## config.mk

```make
export PLATFORM = asap7
export DESIGN_NAME = mm_seg_display
export DESIGN_NICKNAME = d
export VERILOG_FILES = /design/src/rtl/mm_seg_display.sv
export SDC_FILE = /design/constraint.sdc
export NUM_CORES = 1
export LEC_CHECK = 0
export ABC_AREA = 1
export ABC_CLOCK_PERIOD_IN_PS = 340
export BUFFER_PORTS_ARGS = -buffer_cell BUFx2_ASAP7_75t_R
export CAP_MARGIN = 25
export CORE_MARGIN = 2
export CORE_UTILIZATION = 60
export CORNER = TC
export DETAILED_ROUTE_END_ITERATION = 12
export PLACE_DENSITY = 0.79
export SKIP_CTS_REPAIR_TIMING = 1
export SLEW_MARGIN = 30
export SYNTH_ARGS = -nofsm -noshare
export SYNTH_HDL_FRONTEND = slang
export SYNTH_SLANG_ARGS = --single-unit
export TNS_END_PERCENT = 50
```

## constraint.sdc

```tcl
# times in ps, capacitances in fF
create_clock -name clk -period 340 [get_ports clk]
set_clock_uncertainty 15 [all_clocks]
set_input_delay 34 -clock clk [delete_from_list [all_inputs] [get_ports clk]]
set_output_delay 34 -clock clk [all_outputs]
set_load 1 [all_outputs]
```

## src/rtl/mm_seg_display.sv

```systemverilog
`default_nettype none
// ============================================================================
//  Module      : mm_seg_display
//  Description : Four-digit multiplexed 7-segment driver for BCD values.
//                A strobed BCD word is held pending and is moved into the
//                display register only at the end of a full scan frame. This
//                keeps the digits of one frame consistent with each other.
//                The digit outputs are registered.
//  Revision    : 1.0 - initial release
// ----------------------------------------------------------------------------
//  Parameters
//    REFRESH_DIV   clk cycles each digit stays selected (2 .. 2^20)
//    DP_POS        digit index (0..3) whose decimal point is lit
//  Ports
//    clk           system clock
//    rst_n         asynchronous active-low reset
//    clr_i         synchronous clear of displayed and pending data
//    din_bcd_i     4-digit BCD value, [3:0] = units digit
//    din_update_i  single-cycle strobe qualifying din_bcd_i
//    an_o          digit enables, active-low, an_o[n] selects digit n
//    seg_o         segments {g,f,e,d,c,b,a}, active-low
//    dp_o          decimal point, active-low
//    frame_o       one-cycle pulse on every commit cycle
//  Build option
//    MM_DISP_LZB_EN  when defined, enables leading-zero blanking for digits
//                    above DP_POS
// ============================================================================
module mm_seg_display #(
    parameter int REFRESH_DIV = 50000,
    parameter int DP_POS      = 2
) (
    input  logic        clk,
    input  logic        rst_n,
    input  logic        clr_i,
    input  logic [15:0] din_bcd_i,
    input  logic        din_update_i,
    output logic [3:0]  an_o,
    output logic [6:0]  seg_o,
    output logic        dp_o,
    output logic        frame_o
);

    localparam int                 c_DIV_W  = $clog2(REFRESH_DIV);
    localparam logic [c_DIV_W-1:0] c_DIV_TC = c_DIV_W'(REFRESH_DIV - 1);
    localparam logic [1:0]         c_DP_IDX = 2'(DP_POS);

    logic [c_DIV_W-1:0] r_div;
    logic [1:0]         r_idx;
    logic [15:0]        r_disp;
    logic [15:0]        r_pend;
    logic               r_pend_vld;
    logic [3:0]         r_an;
    logic [6:0]         r_seg;
    logic               r_dp;

    logic               w_tc;
    logic               w_commit;
    logic [3:0]         w_nib;
    logic [6:0]         w_dec;
    logic               w_blank;
    logic [3:0]         w_an;
    logic [6:0]         w_seg;
    logic               w_dp;

    assign w_tc     = (r_div == c_DIV_TC);
    assign w_commit = w_tc && (r_idx == 2'd3);

    // Nibble select for the digit that is currently scanned
    always_comb begin
        w_nib = r_disp[3:0];
        case (r_idx)
            2'd0:    w_nib = r_disp[3:0];
            2'd1:    w_nib = r_disp[7:4];
            2'd2:    w_nib = r_disp[11:8];
            default: w_nib = r_disp[15:12];
        endcase
    end

    // Active-low BCD decode. Values that are not BCD show a dash.
    always_comb begin
        w_dec = 7'h3F;
        case (w_nib)
            4'd0:    w_dec = 7'h40;
            4'd1:    w_dec = 7'h79;
            4'd2:    w_dec = 7'h24;
            4'd3:    w_dec = 7'h30;
            4'd4:    w_dec = 7'h19;
            4'd5:    w_dec = 7'h12;
            4'd6:    w_dec = 7'h02;
            4'd7:    w_dec = 7'h78;
            4'd8:    w_dec = 7'h00;
            4'd9:    w_dec = 7'h10;
            default: w_dec = 7'h3F;
        endcase
    end

`ifdef MM_DISP_LZB_EN
    // w_lz[n] is set when digit n and every higher digit are zero
    logic [3:0] w_lz;
    always_comb begin
        w_lz[3] = (r_disp[15:12] == 4'd0);
        w_lz[2] = w_lz[3] && (r_disp[11:8] == 4'd0);
        w_lz[1] = w_lz[2] && (r_disp[7:4] == 4'd0);
        w_lz[0] = w_lz[1] && (r_disp[3:0] == 4'd0);
    end
    assign w_blank = (r_idx > c_DP_IDX) && w_lz[r_idx];
`else
    assign w_blank = 1'b0;
`endif

    always_comb begin
        w_an        = 4'hF;
        w_an[r_idx] = 1'b0;
        w_seg       = w_dec;
        if (w_blank) begin
            w_an  = 4'hF;
            w_seg = 7'h7F;
        end
        w_dp = (r_idx == c_DP_IDX) ? 1'b0 : 1'b1;
    end

    always_ff @(posedge clk or negedge rst_n) begin
        if (!rst_n) begin
            r_div      <= '0;
            r_idx      <= 2'd0;
            r_disp     <= 16'h0000;
            r_pend     <= 16'h0000;
            r_pend_vld <= 1'b0;
            r_an       <= 4'hF;
            r_seg      <= 7'h7F;
            r_dp       <= 1'b1;
        end else if (clr_i) begin
            // Clear wins over a coincident strobe, which is dropped
            r_div      <= '0;
            r_idx      <= 2'd0;
            r_disp     <= 16'h0000;
            r_pend     <= 16'h0000;
            r_pend_vld <= 1'b0;
            r_an       <= 4'hF;
            r_seg      <= 7'h7F;
            r_dp       <= 1'b1;
        end else begin
            if (w_tc) begin
                r_div <= '0;
                r_idx <= r_idx + 2'd1;
            end else begin
                r_div <= r_div + c_DIV_W'(1);
            end

            if (w_commit && r_pend_vld) begin
                r_disp <= r_pend;
            end

            // A strobe on the commit cycle refills pending after the old
            // value has been committed, so it shows on the following frame.
            if (din_update_i) begin
                r_pend     <= din_bcd_i;
                r_pend_vld <= 1'b1;
            end else if (w_commit) begin
                r_pend_vld <= 1'b0;
            end

            r_an  <= w_an;
            r_seg <= w_seg;
            r_dp  <= w_dp;
        end
    end

    assign an_o    = r_an;
    assign seg_o   = r_seg;
    assign dp_o    = r_dp;
    assign frame_o = w_commit;

endmodule
`default_nettype wire

```

After elaboration in Yosys (flattened, before gate mapping). Memory sizes are Yosys's and may differ from the RTL's. Index checks and enable logic that the tools add are counted.

Register bits after elaboration: 63. Output and inout port bits: 13. Memories: 1. Memory bits (read-only): 112. Logic and storage cells: 44.

Memories: (no name shown) (depth 16, bits a word 7, rd ports 1, clocked after Yosys merged registers in 0, write ports 0, RTL line 82) `case (w_nib)`.

Bitwise logic cells: 1. Reductions and logical operators: 8. Order comparisons: 2. Add/subtract/negate cells: 2. Equality and inequality tests: 4. Muxes and demuxes: 18.

Operators with widths (number): 16-bit 2-to-1 mux (6); 16-bit by 1-bit adder with 16-bit output, second input constant (1); 16-bit == test, second input constant (1); 4-bit one-hot mux with 3 select lines (1); 7-bit 2-to-1 mux (1); 1-bit 2-to-1 mux (6); 2-bit nonzero test (3); 2-bit == test, second input constant (2); 2-bit 2-to-1 mux (2); 4-bit 2-to-1 mux (1); 4-bit NOT (1); 1-bit logical AND (3); 2-bit by 3-bit < comparator with 1-bit output, second input constant (1); 3-bit nonzero test (1); 2-bit by 1-bit adder with 2-bit output, second input constant (1); 1-bit demux with 2-bit select (1); 2-bit by 1-bit == test with 1-bit output, second input constant (1); 2-bit by 1-bit >= comparator with 1-bit output, second input constant (1); 2-bit zero test (1).

Longest topological paths before layout. Gate-level depths: netlist (run 1).

Word-level depth: 6. Gate-level depth with buffers: 10.

Least setup slack after synthesis (run 1). Ideal clock, no wire load.

Kind: register to register. Start: register r_idx[0]. End: register r_seg[4], in the netlist seg_o[4]. Cell stages (with the launch flop): 9. Buffers on the path: 1. Path slack: 44.4 ps. Data arrival time: 253.4 ps. Path through: DFFASRHQNx1 BUFx12f AND2x4 AOI21x1 AOI21x1 INVx4 NAND2x2 AOI21x1 NAND2x2.

Word-level cells in the longest chain between the ends: 4.

Ends and longest elaborated chain: from (decl) (RTL line 48) `logic [1:0] r_idx;`; from (signal assigned) (RTL line 145) `r_idx <= r_idx + 2'd1;`; 2-bit == test, or another cell as far along (RTL line 71) `case (r_idx)`; 4-bit one-hot mux with 3 select lines * (RTL line 71); memory read 16 x 7 bit *; 7-bit 2-to-1 mux * (RTL line 132) `end else if (clr_i) begin`; to (signal assigned) (RTL line 164) `r_seg <= w_seg;`; to (decl) (RTL line 53) `logic [6:0] r_seg;`.

Mark *: on every way between the ends. The rest lies on a longest branch, timed or not. A chain may end at the register's enable or synchronous reset.

Worst setup path in the final report (run 1).
Start: register r_div[0]. End: output frame_o.

Word-level cells in the longest chain between the ends: 2.

Ends and longest elaborated chain: from (decl) (RTL line 47) `logic [c_DIV_W-1:0] r_div;`; from (signal assigned) (RTL line 147) `r_div <= r_div + c_DIV_W'(1);`; 16-bit == test (RTL line 65) `assign w_tc = (r_div == c_DIV_TC);`; 1-bit logical AND (RTL line 66) `assign w_commit = w_tc && (r_idx == 2'd3);`; to (decl) (RTL line 40) `output logic frame_o`.

Every way passes these cells.

==> metrics.txt, run 1 <==
Starting Density 0.6276; first-iteration detailed-routing DRC count 65; largest net degree at the start of global routing 63; GRT Residual Overflow 0; VDD IR max 0.001770 V; CP Launch Type flip-flop; # clock sinks 62; Worst path slowest cell DFFASRHQNx1; overall power 0.3567 mW; share of layout cells above drive strength 1 0.2500; port bufs 32; vias 3312; worst hold start din_bcd_i[11]; Root Driver BUFx2; hold depth 4; Horiz. Die Dim 13.25 µm; Crit Path Category flip-flop to output pin; final std cells w/o fill 582; most frequent cells after synthesis INVx1, NAND2x1, DFFASRHQNx1; Hold Crit Class input pin to flip-flop; GPL Wtd Cong 0.5575; crit path capture type output pin; Synth top area share 0.4578; Final Cell Area 62.07 µm²; required time worst endpoint 291 ps; Seq/Total Area, Yosys 0.4578; Reg clk slew, reported paths 30 ps; Clk Latency, worst-skew pair 61 ps; setup ws final 17.41 ps; FFs w/ async S/R, synth 1.000; cells on worst reg2reg path 10; M3 Routed Length 381 µm; nets@finish 531; Synth-to-Final Area Change 20.90%; DRT M2 WL 343 µm; final setup fails 0; Finished Core Util 0.7588; Antenna Diode Count 0; post-synthesis register bit count 62; top post-synthesis cells by area DFFASRHQNx1, NAND2x1, NOR2x1, INVx1, AO22x1; Pins Over Slew Limit 0; number of H-tree levels 3; post-synthesis instance area 51.34 µm²; P_leak 41.81 nW; Vias per Instance 5.691; FF-to-FF End r_disp[12]$_DFFE_PN0P_; DRC 0; final setup TNS 0 ps; crit path DAT 274 ps; outcome complete, no violations; cell taking the most area after synthesis DFFASRHQNx1; crit-path max FO 4; synth unique cells 30; top_reg_cell synth DFFASRHQNx1; total CTS buffers 9; Routed M4 length 62 µm; Clk pwr share 0.402; Hold Vio Cnt, Final 0; TritonCTS clock tree built; io pins 33; Rows 33; Slew HR 0.6277; Reg power frac 0.434; worst r2r src r_div[0]$_DFF_PN0_; yosys warns 1; RSZ-0062 raised after global routing false; CP cell instances NOR2x1 > NAND2x2 > INVx2 > NAND2x1 > INVx1 > AND5x1 > BUFx2; clk buf depth 2; count leader, synth INVx1; syn_area_per_cell 0.1384 µm²; height of the die 13.25 µm; routed len/inst 1.388 µm; switching share of power 0.3229; Post-Place Cell Area 57.46 µm²; critical path's largest stage delay 71 ps; placed insts 525; Max Cap Viol 0; Post-Route WL 808 µm; core box area 81.79 µm²; Psw 0.1152 mW; period utilisation layout 0.9488; Die Area 175.5 µm²; Place WS 37.00 ps; Pre-antenna DRT Iters 3; FF-to-FF setup slack 27 ps; pwr/cell area 5746 mW/mm²; minimum hold slack 6.516 ps; Min-Delay Endpoint r_pend[11]$_DFFE_PN0P_; measured slew at the worst slew-check pin 119.1 ps; GRT Util Overall 0.05531; min Tclk post-route 322.6 ps; Routed Antenna Nets 0; Comb pwr share 0.164; Syn Inst Count 371; final HPWL from detailed placement 588.4 µm; internal power 0.2414 mW; first-pass GRT wire length 1326 µm; Fmax achieved 3.100 GHz; vias in the first global route 2931
-- registers in the layout, indices dropped and copies added, names as in the netlist --
register and flops:
an_o 4, r_div 16, seg_o 7, r_disp 16, r_pend_vld 1, r_idx 2, r_pend 16
-- metal layers --
metal,GRT usage,part of all wire,vias up
M4,0.02361,0.077,20
M3,0.1026,0.47,130
M6,0,0,0
M5,0.01505,0.025,0
M2,0.1305,0.42,1808
M1,-,-,1354
M7,0,0,-
-- power groups by stage --
stage / Clock [mW] / Sequential [mW] / Combinational [mW]
2_1_floorplan: 0 / 0.159 / 0.0371
3_5_place_dp: 0 / 0.160 / 0.0503
6_report: 0.144 / 0.155 / 0.0585
3_3_place_gp: 0 / 0.159 / 0.0499
4_1_cts: 0.145 / 0.155 / 0.0505
5_1_grt: 0.152 / 0.155 / 0.0623
-- how the worst max path moves through the flow --
stage	cells after the start	end	slack [ps]	startpoint
2_1_floorplan	8	seg_o[4]$_DFF_PN1_	44	r_idx[0]$_DFFE_PN0P_
3_3_place_gp	7	r_div[11]$_DFF_PN0_	39	r_div[0]$_DFF_PN0_
3_5_place_dp	7	r_div[11]$_DFF_PN0_	37	r_div[0]$_DFF_PN0_
4_1_cts	7	frame_o	2	r_div[2]$_DFF_PN0_
5_1_grt	7	frame_o	2	r_div[0]$_DFF_PN0_
6_report	7	frame_o	17	r_div[0]$_DFF_PN0_
-- cells in the final DEF (no fill, tap or decap), types with 6 or more instances in the layout --
| master | instances |
|---|---|
| NAND3x1 | 6 |
| OAI21x1 | 9 |
| NOR2x1 | 51 |
| DFFASRHQNx1 | 62 |
| AOI21x1 | 11 |
| AO21x1 | 10 |
| BUFx2 | 79 |
| NAND2x1 | 66 |
| AND3x1 | 12 |
| AO22x1 | 16 |
| AND2x2 | 11 |
| NOR3x1 | 9 |
| TIEHIx1 | 62 |
| BUFx3 | 10 |
| INVx1 | 66 |
-- final cells by class --
cell class              count  area, µm²
clock buffers              14      1.385
flip-flops and latches     62      23.50
tie cells                  62      2.712
clock inverters             2     0.1458
well taps                  66      1.925
multi-input cells         223      22.86
fillers                   438      19.73
inverters                  72      3.266
repair buffers             81      6.269
-- cells by family (layout without fill, tap and decap cells) --
logic type	count (synthesis)	in the layout	share of synthesized area
buf+inv	85	169	0.09600
flops	62	62	0.4578
compound gates	53	53	0.1204
xor+xnor	2	2	0.006248
simple gates	168	168	0.3187
other cells	1	62	0.0008520
-- worst max-delay path, delay by kind of cell, from the launching register on --
kind          cells  cell delay, ps
flops             1              71
buf+inv           3              48
simple gates      4              95
(Power assumes the default switching activity.)
==> inputs of run 2 (changes only) <==
==> constraint.sdc (replaced) <==
# times in ps, capacitances in fF
create_clock -name clk -period 340 [get_ports clk]
set_clock_uncertainty 15 [all_clocks]
set_input_delay 17 -clock clk [delete_from_list [all_inputs] [get_ports clk]]
set_output_delay 17 -clock clk [all_outputs]
set_load 1 [all_outputs]
==> run 2 against run 1 <==
First-iteration DRC count rose by 25%; worst setup slack better by 0.82 ps; register-to-register slack is essentially flat; cell count increased by 4.3%; largest cell class unchanged; cell area grew 3.1%; die area stayed put; global-route usage up 0.17 points; non-clock buffer count is 25 higher.
==> metrics.txt, run 2 (synthesis gave the netlist of run 1 again) <==
multi-input logic area 22.86 µm² (unchanged); Root Driver BUFx2 (unchanged); crit path capture type output pin (unchanged); overall power 0.3824 mW (was 0.3567 mW); DRT M2 WL 348 µm (was 343 µm); Die Area 175.5 µm² (unchanged); DRC 0 (unchanged); TritonCTS clock tree built (unchanged); number of H-tree levels 3 (unchanged); setup ws final 18.22 ps (was 17.41 ps); # fillers 369 (was 438); Post-Place Cell Area 57.49 µm² (was 57.46 µm²); Horiz. Die Dim 13.25 µm (unchanged); Pre-antenna DRT Iters 4 (was 3); minimum hold slack 4.223 ps (was 6.516 ps); Final Cell Area 63.99 µm² (was 62.07 µm²); min Tclk post-route 321.8 ps (was 322.6 ps); io pins 33 (unchanged); crit-path max FO 5 (was 4); Starting Density 0.6276 (unchanged); final setup fails 0 (unchanged); P_leak 43.79 nW (was 41.81 nW); first-pass GRT wire length 1346 µm (was 1326 µm); final setup TNS 0 ps (unchanged); Max Cap Viol 0 (unchanged); Clk Latency, worst-skew pair 63 ps (was 61 ps); Post-Route WL 909 µm (was 808 µm); Hold Crit Class input pin to flip-flop (unchanged); port bufs 32 (unchanged); FF-to-FF setup slack 28 ps (was 27 ps); VDD IR max 0.001888 V (was 0.001770 V); GRT Util Overall 0.05701 (was 0.05531); worst r2r src r_div[0]$_DFF_PN0_ (unchanged); height of the die 13.25 µm (unchanged); crit path DAT 290 ps (was 274 ps); Pins Over Slew Limit 0 (unchanged); total CTS buffers 9 (unchanged); GRT Residual Overflow 0 (unchanged); pwr/cell area 5975 mW/mm² (was 5746 mW/mm²); biggest regs r_disp (16), r_div (16), r_pend (16) (unchanged); FF-to-FF End r_div[11]$_DFF_PN0_ (was r_disp[12]$_DFFE_PN0P_); CP Launch Type flip-flop (unchanged); Setup crit start r_div[0]$_DFF_PN0_ (unchanged); GPL Wtd Cong 0.5532 (was 0.5575); largest net degree at the start of global routing 37 (was 63); vias in the first global route 2940 (was 2931); Synth-to-Final Area Change 24.65% (was 20.90%); worst setup path end frame_o (unchanged); Routed M4 length 90 µm (was 62 µm); final HPWL from detailed placement 597.2 µm (was 588.4 µm); vias 3512 (was 3312); routed len/inst 1.498 µm (was 1.388 µm); first-iteration detailed-routing DRC count 81 (was 65); measured slew at the worst slew-check pin 128.8 ps (was 119.1 ps); Routed Antenna Nets 0 (unchanged); # clock sinks 62 (unchanged); nets@finish 556 (was 531); share of layout cells above drive strength 1 0.2828 (was 0.2500); Vias per Instance 5.786 (was 5.691); Hold Vio Cnt, Final 0 (unchanged); Reg area 23.50 µm² (unchanged); Place WS 32.18 ps (was 37.00 ps); Slew HR 0.5974 (was 0.6277); cells on worst reg2reg path 7 (was 10); Reg clk slew, reported paths 31 ps (was 30 ps); outcome complete, no violations (unchanged); Fmax achieved 3.108 GHz (was 3.100 GHz); Antenna Diode Count 0 (unchanged); RSZ-0062 raised after global routing false (unchanged); required time worst endpoint 308 ps (was 291 ps); clk buf depth 2 (unchanged); most common cell after layout, fill and taps aside BUFx2 (unchanged); period utilisation layout 0.9464 (was 0.9488); commonest cells after routing, fill and taps aside BUFx2, INVx1, NAND2x1 (unchanged); core box area 81.79 µm² (unchanged); Rows 33 (unchanged); Crit Path Category flip-flop to output pin (unchanged); M3 Routed Length 446 µm (was 381 µm)
[run 2: cell count changes in the layout (fill, tap and decap cells not counted)]
cell / delta
INVx2: -1
BUFx8: +1
BUFx2: +28
BUFx10: +1
INVx3: -1
INVx1: +1
BUFx3: -3
BUFx6f: -1
[run 2: per-layer routing]
layer	up-vias	track usage	share of wire
M7	-	0	0
M6	0	0	0
M5	0	0.01961	0.026
M4	29	0.02561	0.099
M3	197	0.1028	0.49
M2	1882	0.1331	0.38
M1	1404	-	-
[run 2: final cells by class]
class,count,area share
Tie cell,62,0.04238
Sequential cell,62,0.3673
Tap cell,66,0.03008
Inverter,72,0.05081
Multi-Input combinational cell,223,0.3573
Timing Repair Buffer,106,0.1246
Clock buffer,15,0.02643
Clock inverter,1,0.001139
[run 2: worst min-delay path by stage]
stage,endpoint,cells after the start,from,slack (ps)
2_1_floorplan,an_o[0]$_DFF_PN1_,0,rst_n,-25
3_3_place_gp,r_pend[5]$_DFFE_PN0P_,2,din_bcd_i[5],25
3_5_place_dp,r_pend[14]$_DFFE_PN0P_,2,din_bcd_i[14],25
4_1_cts,r_pend[3]$_DFFE_PN0P_,2,din_bcd_i[3],-49
5_1_grt,r_pend[13]$_DFFE_PN0P_,5,din_bcd_i[13],0.09
6_report,r_pend[13]$_DFFE_PN0P_,5,din_bcd_i[13],4
[run 2: worst max-delay path, cell delays in order (launching register included)]
cell and delay [ps]:
DFFASRHQNx1 75, NOR2x1 28, NAND2x2 18, INVx1 17
NAND2x1 15, INVx1 15, AND5x1 37, BUFx2 21
[run 2: stage by stage]
stage,cells,util
floorplan,432,-
global placement,526,0.7029
detailed placement,526,0.7029
CTS,542,0.7244
global route,607,0.7824
finish,607,0.7824
[run 2: report_power, final]
group / switching (mW) / leakage, nW / internal (mW)
logic: 0.0367 / 32.0 / 0.0274
registers: 0.00582 / 9.65 / 0.149
clock network: 0.0769 / 2.16 / 0.0866
total: 0.119 / 43.8 / 0.263
==> inputs of run 3 (changes only) <==
--- a/config.mk
+++ b/config.mk
@@ -5,15 +5,15 @@
 export SDC_FILE = /design/constraint.sdc
 export NUM_CORES = 1
 export LEC_CHECK = 0
-export ABC_AREA = 1
+export ABC_AREA = 0
 export ABC_CLOCK_PERIOD_IN_PS = 340
 export BUFFER_PORTS_ARGS = -buffer_cell BUFx2_ASAP7_75t_R
 export CAP_MARGIN = 25
 export CORE_MARGIN = 2
-export CORE_UTILIZATION = 60
+export CORE_UTILIZATION = 59
 export CORNER = TC
 export DETAILED_ROUTE_END_ITERATION = 12
-export PLACE_DENSITY = 0.79
+export PLACE_DENSITY = 0.78
 export SKIP_CTS_REPAIR_TIMING = 1
 export SLEW_MARGIN = 30
 export SYNTH_ARGS = -nofsm -noshare
==> run 3 against run 2 <==
Count of clock-buffer cells in the layout shrank 2; cell count shrank 14%; die area shrank 7.1%; critical path depth shrank 2; hold slack lost 0.36 ps; first-iteration DRC count grew 62%; synthesized cell count shrank 20%; sequential share of layout area grew 3.7 points; via count shrank 9.9%; critical endpoint unchanged.
==> metrics.txt, run 3 <==
FF-to-FF setup slack 16 ps (was 28 ps); Pins Over Slew Limit 0 (unchanged); Root Driver BUFx2 (unchanged); commonest cells after routing, fill and taps aside BUFx2, DFFASRHQNx1, TIEHIx1 (was BUFx2, INVx1, NAND2x1); crit path capture type output pin (unchanged); nets@finish 475 (was 556); Antenna Diode Count 0 (unchanged); worst setup path end frame_o (unchanged); Hold Crit Class input pin to flip-flop (unchanged); Psw 0.1077 mW (was 0.1194 mW); height of the die 12.77 µm (was 13.25 µm); Starting Density 0.6239 (was 0.6276); cells on worst reg2reg path 5 (was 7); count leader, synth DFFASRHQNx1 (was INVx1); VDD IR max 0.001716 V (was 0.001888 V); number of H-tree levels 3 (unchanged); Worst Path Buf+Inv 2 (was 3); switching share of power 0.3126 (was 0.3123); routed len/inst 1.529 µm (was 1.498 µm); Crit Path Category flip-flop to output pin (unchanged); min Tclk post-route 326.2 ps (was 321.8 ps); period utilisation layout 0.9593 (was 0.9464); Reg clk slew, reported paths 32 ps (was 31 ps); io pins 33 (unchanged); Max Cap Viol 0 (unchanged); top post-synthesis cells by area DFFASRHQNx1, NAND2x1, OA211x2, INVx1, AO211x2 (was DFFASRHQNx1, NAND2x1, NOR2x1, INVx1, AO22x1); P_leak 42.29 nW (was 43.79 nW); RSZ-0062 raised after global routing false (unchanged); share of layout cells above drive strength 1 0.4065 (was 0.2828); pwr/cell area 5925 mW/mm² (was 5975 mW/mm²); Clk Latency, worst-skew pair 63 ps (about the same); clk buf depth 2 (unchanged); crit path DAT 294 ps (was 290 ps); Comb pwr share 0.136 (was 0.168); Setup crit start r_div[1]$_DFF_PN0_ (was r_div[0]$_DFF_PN0_); Fmax achieved 3.066 GHz (was 3.108 GHz); internal power 0.2367 mW (was 0.2629 mW); Slew HR 0.6158 (was 0.5974); FFs w/ async S/R, synth 1.000 (unchanged); # clock sinks 62 (unchanged); post-synthesis register bit count 62 (unchanged); first-iteration detailed-routing DRC count 131 (was 81); Syn Inst Count 296 (was 371); Synth top area share 0.5177 (was 0.4578); crit-path max FO 5 (unchanged); synth unique cells 27 (was 30); largest net degree at the start of global routing 36 (was 37); Horiz. Die Dim 12.77 µm (was 13.25 µm); final setup fails 0 (unchanged); first-pass GRT wire length 1222 µm (was 1346 µm); outcome complete, no violations (unchanged); total CTS buffers 9 (unchanged); Routed Antenna Nets 0 (unchanged); Post-Route WL 798 µm (was 909 µm); DRC 0 (unchanged); vias 3166 (was 3512); required time worst endpoint 308 ps (about the same); yosys warns 1 (unchanged); setup ws final 13.85 ps (was 18.22 ps); most frequent cells after synthesis DFFASRHQNx1, NAND2x1, INVx1 (was INVx1, NAND2x1, DFFASRHQNx1); Reg power frac 0.427 (was 0.405); critical path's largest stage delay 78 ps (was 75 ps); critical path depth 5 (was 7); GPL Wtd Cong 0.5521 (was 0.5532); syn_area_per_cell 0.1534 µm² (was 0.1384 µm²); Synth-to-Final Area Change 28.04% (was 24.65%); Seq/Total Area, Yosys 0.5177 (was 0.4578); CP Launch Type flip-flop (unchanged); worst r2r src r_div[1]$_DFF_PN0_ (was r_div[0]$_DFF_PN0_); GRT Residual Overflow 0 (unchanged); biggest regs r_disp (16), r_div (16), r_pend (16) (unchanged); Pre-antenna DRT Iters 4 (unchanged); TritonCTS clock tree built (unchanged); Clk pwr share 0.437 (was 0.428); Die Area 163.1 µm² (was 175.5 µm²); cell taking the most area after synthesis DFFASRHQNx1 (unchanged); CP cell instances OR3x1 > OR2x2 > OR5x1 > INVx1 > BUFx2 (was NOR2x1 > NAND2x2 > INVx1 > NAND2x1 > INVx1 > AND5x1 > BUFx2); final setup TNS 0 ps (unchanged); Rows 31 (was 33); GRT Util Overall 0.05577 (was 0.05701); top_reg_cell synth DFFASRHQNx1 (unchanged); post-synthesis instance area 45.40 µm² (was 51.34 µm²); Place WS 24.73 ps (was 32.18 ps); final HPWL from detailed placement 524.4 µm (was 597.2 µm); Hold Vio Cnt, Final 0 (unchanged); Vias per Instance 6.065 (was 5.786); Worst path slowest cell DFFASRHQNx1 (unchanged); FF-to-FF End r_div[15]$_DFF_PN0_ (was r_div[11]$_DFF_PN0_); most common cell after layout, fill and taps aside BUFx2 (unchanged); # fillers 340 (was 369); measured slew at the worst slew-check pin 122.9 ps (was 128.8 ps); core box area 72.77 µm² (was 81.79 µm²); kind of cell adding the most delay to the critical path simple AND/OR/NAND/NOR gates (unchanged); port bufs 32 (unchanged); vias in the first global route 2631 (was 2940)
[run 3: how the worst min path moves through the flow]
stage	start	to	slack [ps]	cells after the start
after global routing	clr_i	seg_o[1]$_DFF_PN1_	0.6	4
final	clr_i	seg_o[1]$_DFF_PN1_	4	4
after CTS	din_update_i	r_pend_vld$_DFFE_PN0P_	-41	2
after global placement	din_update_i	r_pend_vld$_DFFE_PN0P_	32	2
after floorplan	rst_n	an_o[0]$_DFF_PN1_	-25	0
after detailed placement	din_update_i	r_pend_vld$_DFFE_PN0P_	32	2
[run 3: cells by family after synthesis]
group,after synthesis,share of synthesized area
other,1,0.0009634
and+or+nand+nor,104,0.2068
xor gates and xnor gates,5,0.01798
DFF,62,0.5177
buffers and inverters,58,0.06808
AOI/OAI and AO/OA,66,0.1885
[run 3: metal layers]
layer	vias up	track usage	routed length, µm
M2	1714	0.1235	290
M1	1257	-	-
M6	0	0	0
M5	0	0.01806	21
M3	172	0.1059	402
M4	23	0.02681	84
M7	-	0	0
[run 3: area by class of cell]
| class | instances | area (µm²) | area share |
|---|---|---|---|
| Tie cell | 62 | 2.712 | 0.04665 |
| Sequential cell | 62 | 23.50 | 0.4043 |
| Clock inverter | 3 | 0.2770 | 0.004765 |
| Multi-Input combinational cell | 175 | 18.76 | 0.3228 |
| Inverter | 41 | 1.793 | 0.03085 |
| Tap cell | 62 | 1.808 | 0.03110 |
| Timing Repair Buffer | 104 | 7.932 | 0.1364 |
| Clock buffer | 13 | 1.341 | 0.02307 |
[run 3: per-stage QoR]
step / cells / cell area, µm² / hold WS [ps] / util / total power, mW
3_3_place_gp: 446 / 52.14 / 31.88 / 0.7165 / 0.1849
3_5_place_dp: 446 / 52.14 / 32.22 / 0.7165 / 0.1854
4_1_cts: 462 / 53.76 / -40.88 / 0.7387 / 0.3323
2_1_floorplan: 357 / 48.07 / -24.67 / - / 0.1739
6_report: 522 / 58.13 / 3.868 / 0.7988 / 0.3444
5_1_grt: 522 / 58.13 / 0.6272 / 0.7988 / 0.3557
[run 3: power by group through the flow]
| stage | Combinational, mW | Sequential [mW] | Clock [mW] |
|---|---|---|---|
| after global routing | 0.0501 | 0.147 | 0.158 |
| after global placement | 0.0334 | 0.152 | 0 |
| after CTS | 0.0338 | 0.147 | 0.152 |
| after detailed placement | 0.0337 | 0.152 | 0 |
| after floorplan | 0.0224 | 0.151 | 0 |
| final | 0.0469 | 0.147 | 0.151 |
[run 3: worst min-delay path, delay by kind of cell]
family          cells  cell delay [ps]
compound gates      1               22
buf+inv             3               60
